`config.mk`:
```
export PLATFORM = ihp-sg13g2
export DESIGN_NAME = mac_sequencer
export DESIGN_NICKNAME = d
export VERILOG_FILES = /design/src/rtl/minilab_pkg.sv /design/src/rtl/mac_sequencer.sv
export SDC_FILE = /design/constraint.sdc
export NUM_CORES = 1
export LEC_CHECK = 0
export BUFFER_PORTS_ARGS = -buffer_cell sg13g2_buf_4
export CAP_MARGIN = 20
export CORE_ASPECT_RATIO = 0.5
export CORE_MARGIN = 30
export CORE_UTILIZATION = 57
export CTS_CLUSTER_DIAMETER = 50
export DETAILED_ROUTE_END_ITERATION = 12
export PLACE_DENSITY = 0.86
export SYNTH_ARGS = -nofsm -noshare
export SYNTH_HDL_FRONTEND = slang
export SYNTH_SLANG_ARGS = --single-unit
```
`constraint.sdc`:
```
create_clock -name clk -period 2.2 [get_ports clk]
set_input_delay 0 -clock clk [delete_from_list [all_inputs] [get_ports clk]]
set_output_delay 0 -clock clk [all_outputs]
set_load 0.05 [all_outputs]
```
`src/rtl/minilab_pkg.sv`:
```
// minilab_pkg: shared FSM state encoding and default sizing for the MAC sequencer
package minilab_pkg;
  localparam int DEF_NUM_ROWS = 8;
  localparam int DEF_DEPTH = 8;
  localparam int DEF_DATA_WIDTH = 8;
  localparam int DEF_ADDR_WIDTH = 32;
  typedef enum logic [2:0] {
    ST_IDLE, ST_CLEAR, ST_FETCH, ST_WAIT, ST_UNPACK, ST_COMPUTE, ST_DRAIN, ST_DONE
  } state_e;
endpackage

```
`src/rtl/mac_sequencer.sv`:
```
// mac_sequencer: fetches B then A rows (mem_*), unpacks them into FIFOs (fifo_wren/wdata), then drives staggered fifo_rden/mac_en with busy/done/err status
module mac_sequencer
  import minilab_pkg::*;
#(
  parameter int NUM_ROWS = DEF_NUM_ROWS,
  parameter int DEPTH = DEF_DEPTH,
  parameter int DATA_WIDTH = DEF_DATA_WIDTH,
  parameter int ADDR_WIDTH = DEF_ADDR_WIDTH
) (
  input  logic clk,
  input  logic rst_n,
  input  logic start,
  output logic busy,
  output logic done,
  output logic err,
  output logic mem_read,
  output logic [ADDR_WIDTH-1:0] mem_addr,
  input  logic mem_waitrequest,
  input  logic mem_readdatavalid,
  input  logic [DEPTH*DATA_WIDTH-1:0] mem_readdata,
  output logic [NUM_ROWS:0] fifo_wren,
  output logic [DATA_WIDTH-1:0] fifo_wdata,
  output logic [NUM_ROWS:0] fifo_rden,
  input  logic [NUM_ROWS:0] fifo_full,
  input  logic [NUM_ROWS:0] fifo_empty,
  output logic [NUM_ROWS-1:0] mac_en,
  output logic mac_clr
);
  localparam int RW = $clog2(NUM_ROWS + 1);
  localparam int CW = $clog2(DEPTH + NUM_ROWS);
  localparam int EW = $clog2(DEPTH + 1);
  localparam int VW = DEPTH * DATA_WIDTH;
  localparam int FW = NUM_ROWS + 1;
  state_e state_q, state_d;
  logic [RW-1:0] r_q, r_d;
  logic [CW-1:0] c_q, c_d;
  logic [EW-1:0] e_q, e_d;
  logic [VW-1:0] sh_q, sh_d;
  logic err_q, err_d, busy_q, busy_d, done_q, done_d;
  logic mem_read_q, mem_read_d, mac_clr_q, mac_clr_d, accepted;
  logic [NUM_ROWS:0] fifo_wren_q, fifo_wren_d, fifo_rden_q, fifo_rden_d, sel_d;
  logic [DATA_WIDTH-1:0] fifo_wdata_q, fifo_wdata_d;
  logic [NUM_ROWS-1:0] mac_en_q, mac_en_d;
  always_comb begin
    state_d = state_q;
    r_d = r_q;
    c_d = c_q;
    e_d = e_q;
    sh_d = sh_q;
    err_d = err_q || (|(fifo_rden_q & fifo_empty));
    accepted = |(fifo_wren_q & ~fifo_full);
    case (state_q)
      ST_IDLE: if (start) begin
        state_d = ST_CLEAR;
        r_d = '0;
        err_d = 1'b0;
      end
      ST_CLEAR: state_d = ST_FETCH;
      ST_FETCH: if (!mem_waitrequest) state_d = ST_WAIT;
      ST_WAIT: if (mem_readdatavalid) begin
        state_d = ST_UNPACK;
        sh_d = mem_readdata;
        e_d = '0;
      end
      ST_UNPACK: if (accepted) begin
        sh_d = sh_q >> DATA_WIDTH;
        e_d = e_q + 1'b1;
        if (e_q == EW'(DEPTH - 1)) begin
          state_d = (r_q == RW'(NUM_ROWS)) ? ST_COMPUTE : ST_FETCH;
          r_d = (r_q == RW'(NUM_ROWS)) ? r_q : r_q + 1'b1;
          c_d = '0;
        end
      end
      ST_COMPUTE: if (c_q == CW'(DEPTH + NUM_ROWS - 2)) state_d = ST_DRAIN;
        else c_d = c_q + 1'b1;
      ST_DRAIN: state_d = ST_DONE;
      default: state_d = ST_IDLE;
    endcase
    // outputs are registered, so they are decoded from the next state
    sel_d = FW'(1) << ((r_d == '0) ? RW'(NUM_ROWS) : r_d - 1'b1);
    busy_d = state_d != ST_IDLE;
    done_d = state_d == ST_DONE;
    mem_read_d = state_d == ST_FETCH;
    mac_clr_d = state_d == ST_CLEAR;
    fifo_wren_d = (state_d == ST_UNPACK) ? sel_d & ~fifo_full : '0;
    fifo_wdata_d = (state_d == ST_UNPACK) ? sh_d[DATA_WIDTH-1:0] : fifo_wdata_q;
    fifo_rden_d[NUM_ROWS] = state_d == ST_COMPUTE && c_d < CW'(DEPTH);
    for (int i = 0; i < NUM_ROWS; i++)
      fifo_rden_d[i] = state_d == ST_COMPUTE && int'(c_d) >= i && int'(c_d) < i + DEPTH;
    mac_en_d = fifo_rden_q[NUM_ROWS-1:0];
  end
  always_ff @(posedge clk) begin
    if (!rst_n) begin
      state_q <= ST_IDLE;
      r_q <= '0;
      c_q <= '0;
      e_q <= '0;
      sh_q <= '0;
      err_q <= 1'b0;
      busy_q <= 1'b0;
      done_q <= 1'b0;
      mem_read_q <= 1'b0;
      mac_clr_q <= 1'b0;
      fifo_wren_q <= '0;
      fifo_wdata_q <= '0;
      fifo_rden_q <= '0;
      mac_en_q <= '0;
    end else begin
      state_q <= state_d;
      r_q <= r_d;
      c_q <= c_d;
      e_q <= e_d;
      sh_q <= sh_d;
      err_q <= err_d;
      busy_q <= busy_d;
      done_q <= done_d;
      mem_read_q <= mem_read_d;
      mac_clr_q <= mac_clr_d;
      fifo_wren_q <= fifo_wren_d;
      fifo_wdata_q <= fifo_wdata_d;
      fifo_rden_q <= fifo_rden_d;
      mac_en_q <= mac_en_d;
    end
  end
  assign busy = busy_q;
  assign done = done_q;
  assign err = err_q;
  assign mem_read = mem_read_q;
  assign mem_addr = ADDR_WIDTH'(r_q);
  assign fifo_wren = fifo_wren_q;
  assign fifo_wdata = fifo_wdata_q;
  assign fifo_rden = fifo_rden_q;
  assign mac_en = mac_en_q;
  assign mac_clr = mac_clr_q;
endmodule

```
==> out/summary.txt, run 1 <==
Vias in the first global route: 6238
Share of layout cells above drive strength 1: 0.183
Syn Inst Count: 624
GRT busiest layer: Metal2
Worst-margin pin slew: 0.372 ns
Final setup fails: 0
Routed via count: 6386
Hold_sp: start
Non-Filler Instances: 1026
Initial antenna violation count: 0
Hold/Removal Path Class: in -> reg
Power Density: 401 mW/mm^2
Post-route clock skew: 0.00878 ns
H-tree depth: 5
Worst hold slack: 0.0774 ns
Starting Density: 0.576
Die Y: 155 microns
Metal3 Use GR: 0.134
Final Hold Fails: 0
Switching share of power: 0.178
Metal4 GRT Util: 0.0168
DIE AREA: 0.0388 sq mm
Crit path required time: 2.44 ns
Post-synth top flop: dfrbpq_1
Internal power of the cells: 5280 uW
Routed Antenna Nets: 0
Final Max Tran Viols: 0
Num tapcells: 0
Bufs on Longest Clock Path: 3
TritonCTS clock tree: built
Seq pwr share: 0.457
WL per Instance: 31.2 microns
Max-fanout violation count: 1
Leakage: 0.287 uW
Placed Cells: 880
Port Buffers: 129
Rows: 25
Seq cells post-synth: 117
DP Wirelength: 19000 microns
Global-route track usage on Metal2: 0.302
Warnings from Yosys: 1
Largest net degree at the start of global routing: 17
Filler cell count: 491
Routability Congestion: 0.545
Ports: 158
Comb pwr share: 0.064
Clock power share: 0.479
First-pass GRT wire length: 47600 microns
Crit path launch: fifo_wren[4]$_SDFF_PN0_
Avg Cell Area, Syn: 16.5 sq um
Sw power: 1140 uW
CTS clock-pin slew for the worst setup and hold paths: 0.02 ns
Sequential area share after synthesis: 0.555
Area delta synth->final: 55.4%
Total gr overflow: 0
Total clock sinks: 117
Cell Area, Synth: 0.0103 sq mm
Failing checks: max-fanout violations
Root buf cell: buf_8
Die width: 250 microns
Clock period minus worst slack: 2.13 ns
Max_cap viols: 0
Arrival time at the worst endpoint: 2.37 ns
Num CTS Buffers: 49
Nets: 1104
Worst-Skew Late Latency: 0.37 ns
Critical path class: reg -> reg
1st-iter DRT viols: 784
Crit path max fanout: 8
CP startpoint kind: flip-flop
Status: complete, but fails checks
Tot GR Track Use: 0.108
R2R Path Start: fifo_wren[4]$_SDFF_PN0_
Synth unique cells: 33
IR drop worst, VDD: 5.19 mV
Fmax: 470 MHz
Max-slew headroom: 0.852
DR vias/cell: 6.22
Crit end category: flip-flop
DRC: 0
Post-DP Area: 0.0131 sq mm
Final instance area: 0.0160 sq mm
Diode count: 0
Final wirelength: 32000 microns
Core Region: 0.0179 sq mm
Tcrit/Tclk final: 0.967
DR pass1 iterations: 5
## cell type report
class                           instances  area [sq um]  share of cell area
Inverter                               15          81.6             0.00509
Clock buffer                           49          1500              0.0938
Multi-Input combinational cell        408          3860               0.241
Clock inverter                         11          59.9             0.00373
Timing Repair Buffer                  281          3740               0.234
Sequential cell                       117          5730               0.357
Tie cell                              145          1050              0.0656
## cells in the final DEF, fill, tap and decap left out, drive strengths merged, types with 26 or more instances in the layout
cell type,count
and2,30
buf,246
dfrbpq,117
tielo,28
dlygate4sd3,84
inv,26
nand2,62
a21oi,82
a22oi,65
tiehi,117
o21ai,28
nor2,41
## power by group through the flow
stage	registers [uW]	clock network, uW	logic [uW]
floorplan	2970	0	153
global placement	2960	0	288
detailed placement	2960	0	290
CTS	2940	3020	382
global route	2940	3180	435
finish	2940	3070	411
## cell usage after synthesis (2+ instances only)
master | instances | area, sq um
a21oi_1 | 82 | 744
nor2_1 | 39 | 283
inv_1 | 15 | 81.6
dfrbpq_1 | 117 | 5730
nor2_2 | 2 | 21.8
a221oi_1 | 9 | 131
nor3_1 | 14 | 127
mux2_1 | 2 | 36.3
and2_1 | 30 | 272
nor2b_1 | 18 | 163
nand3b_1 | 3 | 38.1
or3_1 | 2 | 25.4
o21ai_1 | 28 | 254
nand4_1 | 7 | 76.2
xnor2_1 | 5 | 72.6
nand3_1 | 10 | 90.7
and3_1 | 4 | 50.8
buf_2 | 17 | 154
nor4_1 | 11 | 120
a21o_1 | 4 | 50.8
nand2b_1 | 4 | 36.3
nand2_1 | 62 | 450
buf_1 | 63 | 457
xor2_1 | 2 | 29.0
a22oi_1 | 65 | 705
buf_4 | 2 | 29.0
## logic make-up after synthesis
family / count (synthesis) / share of synthesized area
AO/OA/AOI/OAI: 188 / 0.183
other: 2 / 0.00141
flip-flops: 117 / 0.555
buffers and inverters: 97 / 0.0700
multiplexers: 2 / 0.00352
XOR/XNOR: 7 / 0.00985
AND/OR/NAND/NOR: 211 / 0.177
## layer usage
layer,up-vias,wire [microns]
Metal2,2976,17400
Metal4,13,3330
Metal5,-,59
Metal1,2923,-
Metal3,474,11200
## sequential cells by signal, indices dropped and copies added, names as in the netlist
signal	flops
e_q	4
mac_en	8
busy	1
sh_q	64
r_q	4
fifo_rden	8
c_q	4
fifo_wren	9
state_q	3
fifo_wdata	8
mem_read	1
err	1
mac_clr	1
done	1
## metrics by stage
step                      utilization  setup WS (ns)  total power (uW)  setup TNS [ns]
after floorplan                     -          0.775              3130               0
after global placement          0.730          0.497              3240               0
after detailed placement        0.730          0.433              3250               0
after CTS                       0.894         0.0806              6340               0
after global routing            0.895        -0.0261              6560         -0.0413
final                           0.895         0.0725              6420               0
## worst max-delay path: stages, from the launching register on
cell and delay [ns]:
dfrbpq_1 0.18, nor2b_1 0.08, a221oi_1 0.14, nand4_1 0.23, buf_1 0.18, buf_2 0.15, and2_2 0.16, buf_1 0.18
buf_1 0.13, a22oi_1 0.10, a21oi_1 0.09, dlygate4sd3_1 0.40
## what timing repair did
item,4_1_cts,5_1_grt
setup endpoints to repair,0,5
hold endpoints to repair,84,0
hold buffers,84,0
gates resized for setup,0,4
setup buffers,0,2
## final timing paths
path / endpoint / slack [ns] / cells after the start
setup / recovery: sh_q[18]$_SDFFE_PN0P_ / 0.07 / 11
hold / removal: mac_clr$_SDFF_PN0_ / 0.08 / 4
setup reg to reg: sh_q[18]$_SDFFE_PN0P_ / 0.07 / 11
hold reg to reg: mac_en[5]$_SDFF_PN0_ / 0.29 / 1
Power figures use the tool's default switching activity.
==> run 2, diff against run 1 <==
CORE_MARGIN = 17   (was 30)
==> out/summary.txt, run 2 (synthesized netlist as in run 1, its figures left out) <==
Crit path max fanout: 8 (unchanged)
Area delta synth->final: 55.2% (was 55.4%)
Bufs on Longest Clock Path: 3 (unchanged)
Total gr overflow: 0 (unchanged)
Most frequent cells in the layout: buf_4, dfrbpq_1, tiehi (unchanged)
TritonCTS clock tree: built (unchanged)
Nets: 1102 (was 1104)
Most common cell after layout, fill and taps aside: buf_4 (unchanged)
Final wirelength: 31400 microns (was 32000 microns)
Max-slew headroom: 0.832 (was 0.852)
DR pass1 iterations: 5 (unchanged)
Power Density: 402 mW/mm^2 (was 401 mW/mm^2)
DIE AREA: 0.0290 sq mm (was 0.0388 sq mm)
Final Hold Fails: 0 (unchanged)
Routed via count: 6436 (was 6386)
Failing checks: max-fanout violations (unchanged)
Core Region: 0.0172 sq mm (was 0.0179 sq mm)
DRC: 0 (unchanged)
Fmax: 490 MHz (was 470 MHz)
WL per Instance: 30.6 microns (was 31.2 microns)
Routed Antenna Nets: 0 (unchanged)
Root buf cell: buf_8 (unchanged)
DP Wirelength: 17300 microns (was 19000 microns)
Arrival time at the worst endpoint: 2.28 ns (was 2.37 ns)
H-tree depth: 5 (unchanged)
IR drop worst, VDD: 5.84 mV (was 5.19 mV)
Setup Total Neg Slack: 0 ns (unchanged)
Die width: 224 microns (was 250 microns)
Num CTS Buffers: 49 (unchanged)
1st-iter DRT viols: 745 (was 784)
Overall power: 6440 uW (was 6420 uW)
Max reg flops: 64 (unchanged)
Leakage: 0.257 uW (was 0.287 uW)
Status: complete, but fails checks (unchanged)
Max_cap viols: 0 (unchanged)
First-pass GRT wire length: 47600 microns (about the same)
Routability Congestion: 0.546 (was 0.545)
Crit end category: flip-flop (unchanged)
Largest net degree at the start of global routing: 17 (unchanged)
DR vias/cell: 6.29 (was 6.22)
Worst-margin pin slew: 0.420 ns (was 0.372 ns)
Hold/Removal Path Class: in -> reg (unchanged)
Global-route track usage on Metal2: 0.420 (was 0.302)
Final setup fails: 0 (unchanged)
Num tapcells: 0 (unchanged)
Vias in the first global route: 6326 (was 6238)
Port Buffers: 129 (unchanged)
Initial antenna violation count: 0 (unchanged)
Metal3 Use GR: 0.183 (was 0.134)
Rows: 24 (was 25)
RSZ-0062 raised after global routing: no
Diode count: 0 (unchanged)
Crit path required time: 2.44 ns (about the same)
Total clock sinks: 117 (unchanged)
Max-fanout violation count: 1 (unchanged)
Ports: 158 (unchanged)
Post-route clock skew: 0.00995 ns (was 0.00878 ns)
Metal4 GRT Util: 0.0139 (was 0.0168)
Final Max Tran Viols: 0 (unchanged)
Tot GR Track Use: 0.145 (was 0.108)
Die Y: 129 microns (was 155 microns)
Largest Register: sh_q (unchanged)
Share of layout cells above drive strength 1: 0.183 (about the same)
Starting Density: 0.600 (was 0.576)
CP startpoint kind: flip-flop (unchanged)
Tcrit/Tclk final: 0.927 (was 0.967)
GRT busiest layer: Metal2 (unchanged)
CTS clock-pin slew for the worst setup and hold paths: 0.03 ns (was 0.02 ns)
Worst-Skew Late Latency: 0.37 ns (about the same)
Clock period minus worst slack: 2.04 ns (was 2.13 ns)
Critical path class: reg -> reg (unchanged)
-- run 2: worst max-delay path, cell delays in order, from the launching register on --
cell and delay [ns]:
dfrbpq_1 0.20, nor2b_1 0.12, a221oi_1 0.08, nand4_1 0.09, buf_4 0.11, buf_1 0.16, buf_1 0.19, a21oi_1 0.13
a21o_1 0.20, nor4_1 0.19, dlygate4sd3_1 0.43
-- run 2: path summary, 6_finish.rpt --
kind                                              start                       to  slack (ns)  cells after the start
worst min register to register  fifo_rden[6]$_SDFF_PN0_     mac_en[6]$_SDFF_PN0_        0.30                      1
worst max register to register  fifo_wren[4]$_SDFF_PN0_  fifo_wren[7]$_SDFF_PN0_        0.16                     10
worst min-delay path                              start           err$_SDFF_PN0_        0.05                      4
worst max-delay path            fifo_wren[4]$_SDFF_PN0_  fifo_wren[7]$_SDFF_PN0_        0.16                     10
-- run 2: timing repair --
action,in CTS,in global routing
endpoints found under the setup margin,0,5
gates resized for setup,0,1
hold endpoints to repair,92,0
setup buffers,0,6
hold buffers,83,0
-- run 2: cell type report --
cell class	instances	area, sq um
tie cells	145	1050
multi-input cells	408	3860
repair buffers	279	3730
fillers	366	1180
clock buffers	49	1500
flip-flops and latches	117	5730
clock inverters	11	59.9
inverters	15	81.6
-- run 2: through the flow --
stage / instance area [sq um] / util / std cells / worst slack (ns) / hold slack (ns)
after floorplan: 11400 / - / 767 / 0.775 / 0.0587
after global placement: 13000 / 0.758 / 875 / 0.505 / 0.141
after detailed placement: 13000 / 0.758 / 875 / 0.422 / 0.144
after CTS: 16000 / 0.928 / 1018 / 0.0487 / 0.0182
after global routing: 16000 / 0.931 / 1024 / 0.0255 / 0.0560
final: 16000 / 0.931 / 1024 / 0.161 / 0.0510
-- run 2: layer usage --
metal,up-vias,routed length (microns),share of wire
Metal1,2916,-,-
Metal2,3057,16600,0.53
Metal3,457,11600,0.37
Metal4,6,3150,0.10
Metal5,-,31,0.00099
-- run 2: report_power, final --
part	internal, uW	switching [uW]
Sequential	2920	14.8
Combinational	189	218
Clock	2170	924
==> run 3, diff against run 2 <==
--- a/config.mk
+++ b/config.mk
@@ -14,4 +14,5 @@
 export DETAILED_ROUTE_END_ITERATION = 12
 export PLACE_DENSITY = 0.86
+export SETUP_SLACK_MARGIN = 0.1
 export SYNTH_ARGS = -nofsm -noshare
 export SYNTH_HDL_FRONTEND = slang
==> constraint.sdc (replaced) <==
create_clock -name clk -period 2.2 [get_ports clk]
set_input_delay 0 -clock clk [delete_from_list [all_inputs] [get_ports clk]]
set_output_delay 0 -clock clk [all_outputs]
set_load 0.005 [all_outputs]
==> out/summary.txt, run 3 (synthesized netlist as in run 1, its figures left out) <==
Num CTS Buffers: 49 (unchanged)
Crit path required time: 2.42 ns (was 2.44 ns)
Diode count: 0 (unchanged)
Worst-Skew Late Latency: 0.36 ns (was 0.37 ns)
Comb pwr share: 0.054 (was 0.063)
Core Region: 0.0172 sq mm (unchanged)
Sw power: 1090 uW (was 1160 uW)
Post-Route Utilization: 0.925 (was 0.931)
DP Wirelength: 17300 microns (unchanged)
Arrival time at the worst endpoint: 2.16 ns (was 2.28 ns)
DRC: 0 (unchanged)
Crit path max fanout: 8 (unchanged)
DR pass1 iterations: 5 (unchanged)
Max-fanout violation count: 1 (unchanged)
Metal4 GRT Util: 0.0148 (was 0.0139)
1st-iter DRT viols: 599 (was 745)
Power Density: 400 mW/mm^2 (was 402 mW/mm^2)
Final setup fails: 0 (unchanged)
Worst Setup Slack, final: 0.261 ns (was 0.161 ns)
Tcrit/Tclk final: 0.881 (was 0.927)
Bufs on Longest Clock Path: 3 (unchanged)
Internal power of the cells: 5280 uW (about the same)
First-pass GRT wire length: 46800 microns (was 47600 microns)
CP startpoint kind: flip-flop (unchanged)
Most frequent cells in the layout: buf_4, dfrbpq_1, tiehi (unchanged)
Hold/Removal Path Class: in -> reg (unchanged)
Port Buffers: 129 (unchanged)
Crit path cell chain: a221oi_1 > nand4_1 > buf_4 > buf_1 > and2_1 > buf_1 > buf_1 > a22oi_1 > a21oi_1 (was nor2b_1 > a221oi_1 > nand4_1 > buf_4 > buf_1 > buf_1 > a21oi_1 > a21o_1 > nor4_1 > dlygate4sd3_1)
Fmax: 516 MHz (was 490 MHz)
Ports: 158 (unchanged)
Most common cell after layout, fill and taps aside: buf_4 (unchanged)
Seq pwr share: 0.462 (was 0.456)
Switching share of power: 0.171 (was 0.180)
Num tapcells: 0 (unchanged)
Final Max Tran Viols: 0 (unchanged)
Starting Density: 0.600 (unchanged)
Final Hold Fails: 0 (unchanged)
Dpl ws: 0.422 ns (unchanged)
Global-route track usage on Metal2: 0.408 (was 0.420)
Worst-margin pin slew: 0.431 ns (was 0.420 ns)
Leakage: 0.262 uW (was 0.257 uW)
Most frequent CP cell: buf_1 (unchanged)
Delay of the slowest cell on the worst path: 0.34 ns (was 0.43 ns)
Share of layout cells above drive strength 1: 0.183 (about the same)
Routability Congestion: 0.546 (unchanged)
H-tree depth: 5 (unchanged)
Final wirelength: 31300 microns (was 31400 microns)
Largest net degree at the start of global routing: 17 (unchanged)
TritonCTS clock tree: built (unchanged)
Tot GR Track Use: 0.142 (was 0.145)
Total gr overflow: 0 (unchanged)
Rows: 24 (unchanged)
Vias in the first global route: 6258 (was 6326)
IR drop worst, VDD: 5.79 mV (was 5.84 mV)
Metal3 Use GR: 0.181 (was 0.183)
Initial antenna violation count: 0 (unchanged)
Post-route clock skew: 0.00601 ns (was 0.00995 ns)
Clock power share: 0.484 (was 0.480)
Routed via count: 6468 (was 6436)
WP buf/inv: 4 (unchanged)
Routed Antenna Nets: 0 (unchanged)
Filler cell count: 380 (was 366)
Status: complete, but fails checks (unchanged)
Slowest-stage cell, CP: a221oi_1 (was dlygate4sd3_1)
Crit end category: flip-flop (unchanged)
CP top delay family: compound AO/OA/AOI/OAI gates (was buffers and inverters)
Area delta synth->final: 54.1% (was 55.2%)
Max-slew headroom: 0.828 (was 0.832)
DIE AREA: 0.0290 sq mm (unchanged)
GRT busiest layer: Metal2 (unchanged)
Die Y: 129 microns (unchanged)
WL per Instance: 30.8 microns (was 30.6 microns)
Die width: 224 microns (unchanged)
DR vias/cell: 6.37 (was 6.29)
Critical path class: reg -> reg (unchanged)
CTS clock-pin slew for the worst setup and hold paths: 0.02 ns (was 0.03 ns)
Nets: 1093 (was 1102)
Clock period minus worst slack: 1.94 ns (was 2.04 ns)
RSZ-0062 raised after global routing: no (unchanged)
Setup Total Neg Slack: 0 ns (unchanged)
Root buf cell: buf_8 (unchanged)
Largest Register: sh_q (unchanged)
Max reg flops: 64 (unchanged)
Failing checks: max-fanout violations (unchanged)
Total clock sinks: 117 (unchanged)
Max_cap viols: 0 (unchanged)
-- run 3: power by group through the flow --
stage	clock network [uW]	registers, uW	logic, uW
floorplan	0	2950	111
global placement	0	2960	223
detailed placement	0	2960	226
CTS	3030	2940	316
global route	3200	2940	369
finish	3080	2940	345
-- run 3: per-stage QoR --
stage               power (uW)  hold WS (ns)  instance area [sq um]  instances
floorplan                 3060        0.0587                  11400        767
global placement          3180         0.141                  13000        875
detailed placement        3180         0.144                  13000        875
CTS                       6290        0.0182                  15900       1013
global route              6510        0.0590                  15900       1015
finish                    6370        0.0391                  15900       1015
-- run 3: what timing repair did --
item | 4_1_cts | 5_1_grt
endpoints found under the hold margin | 92 | 0
setup buffers | 0 | 2
resized for setup | 0 | 1
setup endpoints to repair | 0 | 33
hold buffers | 78 | 0
-- run 3: layer usage --
metal   wire length, microns  part of all wire
Metal5                    43            0.0014
Metal2                 16200              0.52
Metal3                 11500              0.37
Metal4                  3490              0.11
-- run 3: path summary, 6_finish.rpt --
check | start | to | slack, ns | depth (start not counted)
hold reg to reg | fifo_rden[6]$_SDFF_PN0_ | mac_en[6]$_SDFF_PN0_ | 0.30 | 1
setup / recovery | fifo_wren[0]$_SDFF_PN0_ | sh_q[20]$_SDFFE_PN0P_ | 0.26 | 9
setup reg to reg | fifo_wren[0]$_SDFF_PN0_ | sh_q[20]$_SDFFE_PN0P_ | 0.26 | 9
hold / removal | start | err$_SDFF_PN0_ | 0.04 | 4
-- run 3: cell type report --
cell class / count / area [sq um] / area share
Sequential cell: 117 / 5730 / 0.360
Inverter: 15 / 81.6 / 0.00513
Multi-Input combinational cell: 408 / 3860 / 0.243
Clock inverter: 11 / 59.9 / 0.00376
Clock buffer: 49 / 1500 / 0.0946
Tie cell: 145 / 1050 / 0.0662
Timing Repair Buffer: 270 / 3610 / 0.227
-- run 3: worst reg2reg max path, stage delays in order, from the launching register on --
cell and delay (ns):
dfrbpq_1 0.18, a221oi_1 0.34, nand4_1 0.20, buf_4 0.13, buf_1 0.10, and2_1 0.14, buf_1 0.21, buf_1 0.20
a22oi_1 0.18, a21oi_1 0.12
